===== src/rtl/div_mod_scheduler.sv =====
// div_mod_scheduler
//   Shared unsigned divider front end. It arbitrates between two requesters,
//   then runs a 32/16 non-restoring division that retires STEPS quotient bits
//   per cycle. The quotient or remainder comes back tagged on a valid/ready
//   response port.
//
//   Optional feature macro: DIVSCHED_RR_EN
//     defined   -> round-robin arbitration when both ports are valid
//     undefined -> fixed priority, port 0 wins ties
//
//   Ports
//     clk, reset                 clock, synchronous active-high reset
//     reqN_valid / reqN_ready    request handshake per port (N = 0, 1)
//     reqN_mode                  1 = quotient, 0 = remainder
//     reqN_dividend / _divisor   32-bit / 16-bit unsigned operands
//     resp_valid / resp_ready    response handshake
//     resp_id                    port that issued the request
//     resp_result                quotient, or zero-extended remainder
//     resp_dbz                   divisor was zero
module div_mod_scheduler #(
    parameter int STEPS = 4
) (
    input  logic        clk,
    input  logic        reset,
    input  logic        req0_valid,
    output logic        req0_ready,
    input  logic        req0_mode,
    input  logic [31:0] req0_dividend,
    input  logic [15:0] req0_divisor,
    input  logic        req1_valid,
    output logic        req1_ready,
    input  logic        req1_mode,
    input  logic [31:0] req1_dividend,
    input  logic [15:0] req1_divisor,
    output logic        resp_valid,
    input  logic        resp_ready,
    output logic        resp_id,
    output logic [31:0] resp_result,
    output logic        resp_dbz
);

    localparam int         CYCLES   = 32 / STEPS;
    localparam logic [5:0] LAST_CNT = 6'(CYCLES - 1);

    typedef enum logic [1:0] {IDLE, CALC, FIX, DONE} state_t;

    state_t state, state_nxt;

    logic               last_grant;
    logic [5:0]         cnt_r;
    logic               mode_r;
    logic [31:0]        dvd_r;
    logic [15:0]        divisor_r;
    logic signed [16:0] rem_r;
    logic [31:0]        quo_r;

    logic               grant1;
    logic               accept;
    logic               sel_mode;
    logic [31:0]        sel_dividend;
    logic [15:0]        sel_divisor;

    logic signed [16:0] rem_calc;
    logic [31:0]        dvd_calc;
    logic [31:0]        quo_calc;

    // One non-restoring step. The shifted remainder spans [-2d, 2d) and needs
    // 18 bits; after the add/subtract it is back in [-d, d) and fits 17.
    function automatic logic signed [16:0] nr_step(input logic signed [16:0] rem,
                                                   input logic               bit_in,
                                                   input logic [15:0]        dvs);
        logic signed [17:0] shifted;
        logic signed [17:0] dvs_ext;
        logic signed [17:0] nxt;
        shifted = {rem, bit_in};
        dvs_ext = $signed({2'b00, dvs});
        nxt     = rem[16] ? shifted + dvs_ext : shifted - dvs_ext;
        return nxt[16:0];
    endfunction

    // A negative final partial remainder is restored by one add.
    function automatic logic [15:0] nr_fix(input logic signed [16:0] rem,
                                           input logic [15:0]        dvs);
        logic signed [16:0] fixed;
        fixed = rem[16] ? rem + $signed({1'b0, dvs}) : rem;
        return fixed[15:0];
    endfunction

    // Arbitration and operand selection
    always_comb begin
`ifdef DIVSCHED_RR_EN
        grant1 = req1_valid && (!req0_valid || !last_grant);
`else
        grant1 = req1_valid && !req0_valid;
`endif
        accept       = (state == IDLE) && (req0_valid || req1_valid);
        sel_mode     = grant1 ? req1_mode     : req0_mode;
        sel_dividend = grant1 ? req1_dividend : req0_dividend;
        sel_divisor  = grant1 ? req1_divisor  : req0_divisor;
    end

    // STEPS unrolled steps per CALC cycle, dividend consumed MSB first
    always_comb begin
        rem_calc = rem_r;
        dvd_calc = dvd_r;
        quo_calc = quo_r;
        for (int i = 0; i < STEPS; i++) begin
            rem_calc = nr_step(rem_calc, dvd_calc[31], divisor_r);
            dvd_calc = {dvd_calc[30:0], 1'b0};
            quo_calc = {quo_calc[30:0], ~rem_calc[16]};
        end
    end

    always_comb begin
        state_nxt  = state;
        req0_ready = 1'b0;
        req1_ready = 1'b0;
        case (state)
            IDLE: begin
                if (accept) begin
                    req0_ready = !grant1;
                    req1_ready = grant1;
                    state_nxt  = (sel_divisor == 16'd0) ? DONE : CALC;
                end
            end
            CALC:    if (cnt_r == LAST_CNT) state_nxt = FIX;
            FIX:     state_nxt = DONE;
            DONE:    if (resp_ready) state_nxt = IDLE;
            default: state_nxt = IDLE;
        endcase
    end

    assign resp_valid = (state == DONE);

    // Control and response registers
    always_ff @(posedge clk) begin
        if (reset) begin
            state       <= IDLE;
            last_grant  <= 1'b1;
            cnt_r       <= '0;
            resp_id     <= 1'b0;
            resp_result <= '0;
            resp_dbz    <= 1'b0;
        end else begin
            state <= state_nxt;
            case (state)
                IDLE: begin
                    if (accept) begin
                        last_grant <= grant1;
                        resp_id    <= grant1;
                        cnt_r      <= '0;
                        resp_dbz   <= (sel_divisor == 16'd0);
                        if (sel_divisor == 16'd0)
                            resp_result <= sel_mode ? 32'hFFFF_FFFF : {16'b0, sel_dividend[15:0]};
                    end
                end
                CALC: cnt_r <= cnt_r + 6'd1;
                FIX:  resp_result <= mode_r ? quo_r : {16'b0, nr_fix(rem_r, divisor_r)};
                default: ;
            endcase
        end
    end

    // Datapath registers, loaded on accept and advanced during CALC
    always_ff @(posedge clk) begin
        if (accept) begin
            mode_r    <= sel_mode;
            dvd_r     <= sel_dividend;
            divisor_r <= sel_divisor;
            rem_r     <= '0;
            quo_r     <= '0;
        end else if (state == CALC) begin
            rem_r <= rem_calc;
            dvd_r <= dvd_calc;
            quo_r <= quo_calc;
        end
    end

endmodule


===== config.mk =====
export PLATFORM = ihp-sg13g2
export DESIGN_NAME = div_mod_scheduler
export DESIGN_NICKNAME = d
export VERILOG_FILES = /design/src/rtl/div_mod_scheduler.sv
export SDC_FILE = /design/constraint.sdc
export NUM_CORES = 1
export LEC_CHECK = 0
export BUFFER_PORTS_ARGS = -buffer_cell sg13g2_buf_2
export CAP_MARGIN = 20
export CORE_MARGIN = 17
export CORE_UTILIZATION = 49
export DETAILED_ROUTE_END_ITERATION = 10
export HOLD_SLACK_MARGIN = 0.1
export PLACE_DENSITY = 0.79
export SLEW_MARGIN = 20
export SYNTH_ARGS = -nofsm -noshare
export SYNTH_HDL_FRONTEND = slang
export SYNTH_SLANG_ARGS = --single-unit
export TNS_END_PERCENT = 30

===== constraint.sdc =====
create_clock -name clk -period 6.7 [get_ports clk]
set_clock_uncertainty 0.05 [all_clocks]
set_input_delay 0.335 -clock clk [delete_from_list [all_inputs] [get_ports clk]]
set_output_delay 0.335 -clock clk [all_outputs]
set_load 0.1 [all_outputs]

# After elaboration in Yosys (flattened, before gate mapping)
# Index checks and enable logic that the tools add are counted.
[totals] regBits=140 inputBits=103 output_inout_bits=37 elab_cells=72
[op_classes] addsub=10 n_eq_ne=8 muxes=26 n_bitwise=4 n_reduce_logical=14
[op_table] cell="$mux W32" count=7
[op_table] cell="$add A17 B17 Y17" count=4
[op_table] cell="$mux W17" count=4
[op_table] cell="$sub A17 B17 Y17" count=4
[op_table] cell="$pmux W32 S2" count=1
[op_table] cell="$mux W16" count=2
[op_table] cell="$add A16 B16 Y16" count=1
[op_table] cell="$logic_not A16 Y1" count=1
[op_table] cell="$pmux W6 S2" count=1
[op_table] cell="$mux W2" count=4
[op_table] cell="$pmux W2 S4" count=1
[op_table] cell="$add A6 B1 Y6 const B" count=1
[op_table] cell="$eq A6 B3 Y1 const B" count=1
[op_table] cell="$mux W6" count=1
[op_table] cell="$reduce_and A3 Y1" count=2
[op_table] cell="$reduce_bool A2 Y1" count=3
[op_table] cell="$mux W1" count=5
[op_table] cell="$eq A2 B2 Y1 const B" count=2
[op_table] cell="$ne A2 B1 Y1 const B" count=2
[op_table] cell="$ne A2 B2 Y1 const B" count=2
[op_table] cell="$not A1 Y1" count=4
[op_table] cell="$reduce_and A2 Y1" count=2
[op_table] cell="$eq A2 B1 Y1 const B" count=1
[op_table] cell="$logic_and A1 B1 Y1" count=2
[op_table] cell="3 further kinds" count=4

# Depth between registers and ports, before layout
# Gate-level depths: netlist of run 1.
[depth] word_depth=9 ltp_mapped=52 depth_no_buf=32

# Worst setup path after synthesis of run 1
# No wires, ideal clock.
[synth_timing] path_type="flip-flop to flip-flop" start="register divisor_r[8]" end="register rem_r[16]" arrival_ns=5.912 slack_ns=0.621 path_stages_with_launch=49 n_path_buf=16 synth_period_minus_slack_ns=6.079 path_cell_list="dfrbpq_1 buf_8 nor4_2 nand4_1 buf_4 nor4_2 buf_4 nor3_1 or3_1 buf_4 or2_1 buf_8 mux2_1 a221oi_1 buf_8 buf_8 mux2_1 a221oi_1 (+13 left out) buf_8 mux2_2 buf_8 or3_1 buf_4 a221oi_1 o21ai_1 or2_1 buf_1 or4_1 nand3_1 buf_8 a21o_2 nand2_1 a221oi_1 nand4_1 a221oi_1 or4_1"
[synth_between] elab_chain_cells=8 word_cells_on_any_way=12
[synth_rtl] item="start, declared" line="53" rtl="logic [15:0] divisor_r;"
[synth_rtl] item="start signal, assigned" line="169" rtl="divisor_r <= sel_divisor;"
[synth_rtl] item="$sub A17 B17 Y17 or $add A17 B17 Y17 (tied branches)" line="77" rtl="nxt = rem[16] ? shifted + dvs_ext : shifted - dvs_ext;"
[synth_rtl] item="$mux W17" line="77"
[synth_rtl] item="$sub A17 B17 Y17 or $add A17 B17 Y17 (tied branches)" line="77"
[synth_rtl] item="$mux W17" line="77"
[synth_rtl] item="$sub A17 B17 Y17 or $add A17 B17 Y17 (tied branches)" line="77"
[synth_rtl] item="$mux W17" line="77"
[synth_rtl] item="$sub A17 B17 Y17 or $add A17 B17 Y17 (tied branches)" line="77"
[synth_rtl] item="$mux W17 (*)" line="77"
[synth_rtl] item="end signal, assigned" line="173" rtl="rem_r <= rem_calc;"
[synth_rtl] item="end, declared" line="54" rtl="logic signed [16:0] rem_r;"
# Every way passes the cells marked *; elsewhere a longest branch is shown, timed or not.
# A chain may end at the register's enable or synchronous reset.

# Final worst setup path of run 1
[layout_timing] start="register divisor_r[7]" end="register rem_r[16]"
# The elaborated chain is that of the path after synthesis.

==> results.json, run 1 <==
{
  "dieHeight_um": 276,
  "fin_ws_ns": -0.0352,
  "nNetsFinal": 2851,
  "synth_seq_area_share": 0.238,
  "synth_top_cell_by_area": "dfrbpq_1",
  "use_metal2": 0.312,
  "whs_ns": 0.177,
  "finalCritPeriodShare": 1.01,
  "slew_headroom": 0.740,
  "antenna_found_initial": 0,
  "fin_area_um2": 33200,
  "drt-pass1-iter-count": 5,
  "reg2reg_from": "divisor_r[7]",
  "wl_metal3_mm": 31.8,
  "holdCritStartpoint": "req1_dividend[1]",
  "synth_compound_area_frac": 0.210,
  "multi_input_area_um2": 18500,
  "maxSlewViolCount": 0,
  "hold_viol": 0,
  "grt_pass1_vias": 16900,
  "dp_hpwl_mm": 61.0,
  "worstPathArrival_ns": 6.93,
  "gp_congestion": 0.530,
  "synth_seq_cells": 140,
  "drtIter0Drc": 1732,
  "gr-usage-metal4": 0.0130,
  "finalNonFillerCells": 2758,
  "crit_slowest_cell": "a221oi_1",
  "worstMarginPinSlew_ns": 0.652,
  "final.setup.tns_ns": -0.0404,
  "cts_tree": "built",
  "yosys.area_share.simple": 0.295,
  "cts_buffer_depth": 3,
  "start_util": 0.500,
  "wl_per_cell_um": 27.6,
  "slowest_delay_ns": 0.34,
  "status": "finished, violations left",
  "core_um2": 57600,
  "yosys.area_share.xor_xnor": 0.0897,
  "holdPathEnd": "dvd_r[1]",
  "yosys-top-cells-area": "dfrbpq_1 (24%), xnor2_1 (7.7%), o21ai_1 (6.6%), nand2_1 (5.7%), buf_1 (5.1%)",
  "violations": "max-fanout violations, negative setup slack",
  "fmax_ghz": 0.148,
  "dieArea_um2": 76400,
  "drt-total-wl_mm": 76.2,
  "cp_max_fo": 6,
  "place_area_um2": 30700,
  "portBuffers": 139,
  "grt_util_metal3": 0.188,
  "maxCapViolations": 0,
  "synth_warnings": 1,
  "path_class": "reg -> reg",
  "grt_pass1_wl_mm": 114,
  "synth_comb_area_leader": "simple AND/OR/NAND/NOR gates",
  "clock-root-buffer": "buf_8",
  "avgSynthCellArea_um2": 12.4,
  "vias_per_cell": 6.78,
  "antennaDiodeCount": 0,
  "clk_pin_slew_ns": 0.03,
  "track_usage": 0.125,
  "vias": 18700,
  "synth.distinct_cells": 40,
  "ff_latch_area_um2": 6860,
  "endpoint_kind": "flop",
  "syn_inst": 2324,
  "synth_top_area_frac": 0.238,
  "clkLatencyLatePin_ns": 0.38,
  "startpoint_type": "flop",
  "die_x_um": 276,
  "htreeDepth": 5,
  "synthFlopType": "dfrbpq_1",
  "nFillCells": 3196,
  "well_tap_count": 0,
  "fin_crit_ns": 6.74,
  "rr_worst_depth": 41,
  "drive_gt1_frac": 0.107,
  "rsz0062_at_grt": "yes",
  "ant_nets": 0,
  "cp_common_cell": "a221oi_1",
  "io_pins": 140,
  "syn2layout_area_growth_pct": 15.2,
  "rrSetupSlack_ns": -0.04,
  "synthMuxAreaShare": 0.0448,
  "synthesis.area_um2": 28800,
  "route.metal4.wl_mm": 8.32,
  "drt-metal2-wl_mm": 35.8,
  "whs_path_depth": 4,
  "cts_buffers": 49,
  "num_rows": 63,
  "setup_viol": 2,
  "dp.cells": 2626,
  "drc_errors": 0,
  "min_path_type": "in -> reg",
  "crit_required_ns": 6.90,
  "r2r-end": "rem_r[16]",
  "grt.overflow.total": 0,
  "cts.sinks": 140,
  "grt_start_max_net_pins": 17,
  "busiest_layer": "Metal2",
  "drv_fanout": 1
}
per-layer routing:
| metal | up-vias | part of all wire |
|---|---|---|
| Metal1 | 8881 | - |
| Metal2 | 8560 | 0.47 |
| Metal3 | 1221 | 0.42 |
| Metal4 | 34 | 0.11 |
| Metal5 | - | 0.0034 |
stage by stage:
| step | worst slack (ns) | utilization |
|---|---|---|
| 5_1_grt | -0.348 | 0.576 |
| 2_1_floorplan | 0.621 | - |
| 3_3_place_gp | -0.0393 | 0.533 |
| 4_1_cts | 0.0136 | 0.565 |
| 6_report | -0.0352 | 0.576 |
| 3_5_place_dp | -0.179 | 0.533 |
logic make-up (layout without fill, tap and decap cells):
logic type / Yosys count / in the layout
AO/OA/AOI/OAI: 571 / 571
XOR/XNOR: 178 / 178
buffers and inverters: 427 / 722
flip-flops: 140 / 140
multiplexers: 71 / 71
other: 1 / 140
AND/OR/NAND/NOR: 936 / 936
critical path, delay by kind of cell, from the launching register on:
kind | cells | cell delay [ns]
AOI/OAI and AO/OA | 15 | 2.33
xor gates and xnor gates | 1 | 0.17
buffers and inverters | 9 | 1.04
DFF | 1 | 0.23
muxes | 3 | 0.63
and+or+nand+nor | 13 | 2.17
cell type report:
type | instances | share of cell area
clock buffer | 49 | 0.0453
clock inverter | 12 | 0.00197
sequential | 140 | 0.207
inverter | 134 | 0.0220
multi-input combinational | 1756 | 0.558
tie | 140 | 0.0306
timing repair buffer | 527 | 0.135
placed cells by master, fill, tap and decap left out, drive strengths merged, types with 56 or more instances in the layout:
master,count
nand3,126
nor3,75
mux2,71
xnor2,153
a21o,56
nor2,167
tiehi,140
a21oi,146
nor4,59
a22oi,68
inv,146
buf,566
a221oi,93
dfrbpq,140
nand2,231
o21ai,208
and2,61
what timing repair did:
action	in CTS	in global routing
setup buffers	19	45
pin swaps	14	57
resized for setup	17	49
hold buffers	5	5
hold endpoints to repair	7	5
endpoints found under the setup margin	5	10
flip-flops by register name, summed over array words and instances, names as in the netlist:
register,flops
resp_id,1
resp_dbz,1
divisor_r,16
dvd_r,32
resp_result,32
mode_r,1
quo_r,32
state,2
rem_r,17
cnt_r,6
Yosys cell counts, types with 25 or more instances:
master / number
nand2_1: 227
o21ai_1: 208
buf_1: 201
nor2_1: 165
xnor2_1: 153
a21oi_1: 142
dfrbpq_1: 140
inv_1: 133
nand3_1: 126
a221oi_1: 93
mux2_1: 70
nor3_1: 70
a22oi_1: 68
and2_1: 61
a21o_1: 55
nor4_1: 46
buf_2: 39
or2_1: 37
nand4_1: 35
nand2b_1: 34
buf_4: 33
and3_1: 28
xor2_1: 25
how the worst max path moves through the flow:
stage,slack (ns),start,to
floorplan,0.62,divisor_r[8],rem_r[16]
global placement,-0.04,divisor_r[1],rem_r[15]
detailed placement,-0.18,divisor_r[1],rem_r[16]
CTS,0.01,divisor_r[0],rem_r[16]
global route,-0.35,divisor_r[0],rem_r[16]
finish,-0.04,divisor_r[7],rem_r[16]
Power of run 1 is left out: the tool's default activity adds up to more than one toggle a clock period on the data nets, which glitch-free logic cannot reach.
==> run 2: changes to the inputs <==
--- a/config.mk
+++ b/config.mk
@@ -9,9 +9,10 @@
 export CAP_MARGIN = 20
 export CORE_MARGIN = 17
 export CORE_UTILIZATION = 49
+export CTS_CLUSTER_SIZE = 5
 export DETAILED_ROUTE_END_ITERATION = 10
 export HOLD_SLACK_MARGIN = 0.1
-export PLACE_DENSITY = 0.79
+export PLACE_DENSITY = 0.72
 export SLEW_MARGIN = 20
 export SYNTH_ARGS = -nofsm -noshare
 export SYNTH_HDL_FRONTEND = slang
==> run 2 against run 1 <==
The run ends with max-fanout violations unresolved. Flip-flop and latch count unchanged. Core utilization up 0.40 points. Die area unchanged. Critical path type unchanged. Sequential share of layout area down 0.13 points. Wire length up 0.35%. Largest cell class unchanged. Worst hold slack worse by 0.040 ns.
==> results.json, run 2 (same netlist as run 1, synthesis figures left out) <==
{
  "status": "finished, violations left",
  "violations": "max-fanout violations",
  "grt_start_max_net_pins": 17,
  "htreeDepth": 5,
  "worstPathArrival_ns": 6.82,
  "whs_path_depth": 3,
  "worstMarginPinSlew_ns": 0.594,
  "drt-total-wl_mm": 76.5,
  "maxCapViolations": 0,
  "crit_required_ns": 6.90,
  "fin_area_um2": 33400,
  "dp.cells": 2636,
  "reg_top3": "dvd_r (32), quo_r (32), resp_result (32)",
  "grt_pass1_vias": 16900,
  "grt_pass1_wl_mm": 114,
  "maxSlewViolCount": 0,
  "clock-root-buffer": "buf_8",
  "dieHeight_um": 276,
  "cts_buffers": 49,
  "clk_pin_slew_ns": 0.03,
  "track_usage": 0.125,
  "whs_ns": 0.137,
  "gp_congestion": 0.556,
  "fin_crit_ns": 6.61,
  "cp_common_cell": "a221oi_1",
  "r2r-end": "rem_r[16]",
  "antennaDiodeCount": 0,
  "min_path_type": "in -> reg",
  "holdPathEnd": "dvd_r[22]",
  "slowest_delay_ns": 0.36,
  "nNetsFinal": 2886,
  "antenna_found_initial": 0,
  "well_tap_count": 0,
  "nFillCells": 3273,
  "reg2reg_from": "divisor_r[7]",
  "grt.overflow.total": 0,
  "die_x_um": 276,
  "drtIter0Drc": 1601,
  "start_util": 0.500,
  "vias": 18500,
  "drc_errors": 0,
  "portBuffers": 139,
  "rr_worst_depth": 41,
  "place_area_um2": 30800,
  "most-common-layout-cells": "buf_1 (348), nand2_1 (227), o21ai_1 (208)",
  "slew_headroom": 0.763,
  "rsz0062_at_grt": "yes",
  "hold_viol": 0,
  "ff_latch_area_um2": 6870,
  "vias_per_cell": 6.63,
  "finalCritPeriodShare": 0.987,
  "setup_viol": 0,
  "final.setup.tns_ns": 0,
  "core_um2": 57600,
  "dp_hpwl_mm": 61.5,
  "drive_gt1_frac": 0.113,
  "drt-pass1-iter-count": 5,
  "wl_per_cell_um": 27.4,
  "rrSetupSlack_ns": 0.09,
  "num_rows": 63,
  "drv_fanout": 1,
  "cts_tree": "built",
  "clkLatencyLatePin_ns": 0.38,
  "ant_nets": 0,
  "path_class": "reg -> reg",
  "cts_buffer_depth": 3,
  "cp_max_fo": 8,
  "endpoint_kind": "flop",
  "finalNonFillerCells": 2793,
  "cts.sinks": 140,
  "syn2layout_area_growth_pct": 16.0,
  "mostFrequentLayoutCell": "buf_1",
  "crit_slowest_cell": "a221oi_1",
  "dieArea_um2": 76400,
  "io_pins": 140,
  "startpoint_type": "flop",
  "multi_input_area_um2": 18500,
  "fmax_ghz": 0.151,
  "holdCritStartpoint": "req1_dividend[22]"
}
[run 2: cell types whose count changed in the layout (fill, tap and decap cells not counted), sizes merged]
cell / change
buf: +40
dlygate4sd3: -5
[run 2: timing repair]
action | CTS | global route
endpoints found under the hold margin | 7 | 1
gates resized for setup | 3 | 63
hold buffers | 4 | 1
setup buffers | 19 | 74
endpoints found under the setup margin | 8 | 10
pin swaps | 10 | 69
[run 2: critical path: cells and delay by family, from the launching register on]
family / cells / cell delay, ns
compound gates: 12 / 1.89
mux: 3 / 0.53
flops: 1 / 0.21
xor+xnor: 2 / 0.37
simple gates: 14 / 2.26
buf+inv: 10 / 1.15
[run 2: how the worst max path moves through the flow]
stage                       startpoint        end  slack (ns)  cells past startpoint
after floorplan           divisor_r[8]  rem_r[16]        0.62                     48
after global placement    divisor_r[5]  rem_r[16]       -0.09                     36
after detailed placement  divisor_r[2]  rem_r[16]       -0.35                     39
after CTS                 divisor_r[3]  rem_r[16]        0.05                     43
after global routing      divisor_r[7]  rem_r[16]       -0.25                     39
final                     divisor_r[7]  rem_r[16]        0.09                     41
[run 2: routing by layer]
| metal | vias up | GRT usage | wire length, um |
|---|---|---|---|
| Metal1 | 8928 | - | - |
| Metal2 | 8565 | 0.316 | 37600 |
| Metal3 | 994 | 0.189 | 32000 |
| Metal4 | 32 | 0.0103 | 6630 |
| Metal5 | - | 0.000450 | 299 |
[run 2: through the flow]
stage	worst slack, ns	util
2_1_floorplan	0.621	-
3_3_place_gp	-0.0924	0.535
3_5_place_dp	-0.354	0.535
4_1_cts	0.0467	0.567
5_1_grt	-0.245	0.580
6_report	0.0869	0.580
[run 2: cell type report]
cell class                 instances  share of cell area
multi-input combinational       1756               0.554
sequential                       140               0.206
timing repair buffer             562               0.141
clock buffer                      49              0.0450
tie                              140              0.0304
inverter                         134              0.0219
clock inverter                    12             0.00195
Power of run 2 is left out for the same reason.
==> run 3: changes to the inputs <==
--- a/config.mk
+++ b/config.mk
@@ -5,9 +5,8 @@
 export SDC_FILE = /design/constraint.sdc
 export NUM_CORES = 1
 export LEC_CHECK = 0
-export BUFFER_PORTS_ARGS = -buffer_cell sg13g2_buf_2
+export BUFFER_PORTS_ARGS = -buffer_cell sg13g2_buf_1
 export CAP_MARGIN = 20
-export CORE_MARGIN = 17
 export CORE_UTILIZATION = 49
 export CTS_CLUSTER_SIZE = 5
 export DETAILED_ROUTE_END_ITERATION = 10
==> run 3 against run 2 <==
The run still ends with max-fanout violations unresolved. Via count is 0.15% lower. Worst hold slack worse by 0.022 ns. Sequential share of layout area is 0.18 points higher. Critical endpoint unchanged. Highest routed layer unchanged.
==> results.json, run 3 (same netlist as run 1, synthesis figures left out) <==
{
  "final.setup.tns_ns": 0,
  "dp_hpwl_mm": 60.9,
  "detailedPlace.worstSlack_ns": -0.166,
  "antennaDiodeCount": 0,
  "gp_congestion": 0.529,
  "drc_errors": 0,
  "worstPathArrival_ns": 6.87,
  "grt_start_max_net_pins": 17,
  "syn2layout_area_growth_pct": 15.1,
  "setup_viol": 0,
  "clkLatencyLatePin_ns": 0.38,
  "ant_nets": 0,
  "whs_path_depth": 3,
  "die_x_um": 277,
  "fin_ws_ns": 0.0271,
  "io_pins": 140,
  "startpoint_type": "flop",
  "cts.sinks": 140,
  "rrSetupSlack_ns": 0.03,
  "slew_headroom": 0.777,
  "r2r-end": "rem_r[16]",
  "well_tap_count": 0,
  "vias": 18500,
  "drt-total-wl_mm": 76.1,
  "reg2reg_from": "divisor_r[4]",
  "crit_slowest_cell": "dfrbpq_2",
  "path_class": "reg -> reg",
  "rr_worst_depth": 43,
  "dieArea_um2": 77000,
  "htreeDepth": 5,
  "grt_pass1_vias": 17000,
  "crit_required_ns": 6.90,
  "drive_gt1_frac": 0.0620,
  "drtIter0Drc": 1639,
  "violations": "max-fanout violations",
  "core_um2": 57600,
  "hold_viol": 0,
  "grt.overflow.total": 0,
  "holdCritStartpoint": "req0_dividend[22]",
  "reg_top3": "dvd_r (32), quo_r (32), resp_result (32)",
  "worstMarginPinSlew_ns": 0.560,
  "cts_tree": "built",
  "cts_buffer_depth": 3,
  "fmax_ghz": 0.150,
  "grt_pass1_wl_mm": 114,
  "vias_per_cell": 6.63,
  "drt-pass1-iter-count": 5,
  "cts_buffers": 49,
  "start_util": 0.500,
  "portBuffers": 139,
  "track_usage": 0.125,
  "cp_max_fo": 8,
  "nNetsFinal": 2884,
  "antenna_found_initial": 0,
  "holdPathEnd": "dvd_r[22]",
  "drv_fanout": 1,
  "endpoint_kind": "flop",
  "wl_per_cell_um": 27.3,
  "clock-root-buffer": "buf_8",
  "most-common-layout-cells": "buf_1 (496), nand2_1 (227), o21ai_1 (208)",
  "clk_pin_slew_ns": 0.04,
  "status": "finished, violations left",
  "min_path_type": "in -> reg",
  "rsz0062_at_grt": "yes",
  "num_rows": 63,
  "cp_common_cell": "a221oi_1",
  "mostFrequentLayoutCell": "buf_1",
  "dieHeight_um": 277,
  "maxCapViolations": 0,
  "maxSlewViolCount": 0,
  "slowest_delay_ns": 0.27,
  "finalCritPeriodShare": 0.996,
  "fin_crit_ns": 6.67
}
## run 3: cell types whose count changed in the layout (fill, tap and decap cells not counted), sizes merged
| cell | before | now |
|---|---|---|
| dlygate4sd3 | 5 | 2 |
| buf | 606 | 607 |
## run 3: metrics by stage
step                      cell area [um^2]  instances  hold slack, ns   util
after floorplan                      29800       2463           0.217      -
after global routing                 33200       2791           0.108  0.575
after CTS                            32400       2716           0.104  0.562
final                                33200       2791           0.115  0.575
after global placement               30700       2647           0.225  0.532
after detailed placement             30700       2647           0.232  0.532
## run 3: layout make-up
type,count,area [um^2]
Fill cell,3311,24500
Timing Repair Buffer,560,4440
Inverter,134,733
Clock buffer,49,1500
Sequential cell,140,6870
Clock inverter,12,65.3
Tie cell,140,1020
Multi-Input combinational cell,1756,18500
## run 3: per-layer routing
layer | GRT usage | wire (um) | vias to the layer above | share of wire
Metal5 | 0 | 179 | - | 0.0024
Metal4 | 0.00761 | 6920 | 23 | 0.091
Metal3 | 0.195 | 32600 | 1068 | 0.43
Metal2 | 0.308 | 36400 | 8451 | 0.48
Metal1 | - | - | 8950 | -
## run 3: worst max path at each step
stage | from | end | slack (ns) | cells past startpoint
floorplan | divisor_r[8] | rem_r[16] | 0.62 | 48
global placement | divisor_r[1] | rem_r[16] | 0.02 | 40
detailed placement | divisor_r[1] | rem_r[16] | -0.17 | 39
CTS | divisor_r[5] | rem_r[16] | 0.003 | 38
global route | divisor_r[5] | rem_r[16] | -0.33 | 42
finish | divisor_r[4] | rem_r[16] | 0.03 | 43
## run 3: critical path: cells and delay by family (launching register included)
family,cells,cell delay (ns)
flip-flops,1,0.27
buffers and inverters,11,1.41
AND/OR/NAND/NOR,16,2.43
multiplexers,1,0.24
AO/OA/AOI/OAI,13,1.78
XOR/XNOR,2,0.36
## run 3: repair_timing
| action | in CTS | in global routing |
|---|---|---|
| resized for setup | 8 | 54 |
| setup endpoints to repair | 6 | 9 |
| hold buffers | 2 | 0 |
| endpoints found under the hold margin | 2 | 0 |
| setup buffers | 6 | 76 |
| gates cloned | 0 | 0 |
| pin swaps | 7 | 69 |
Power of run 3 is left out for the same reason.
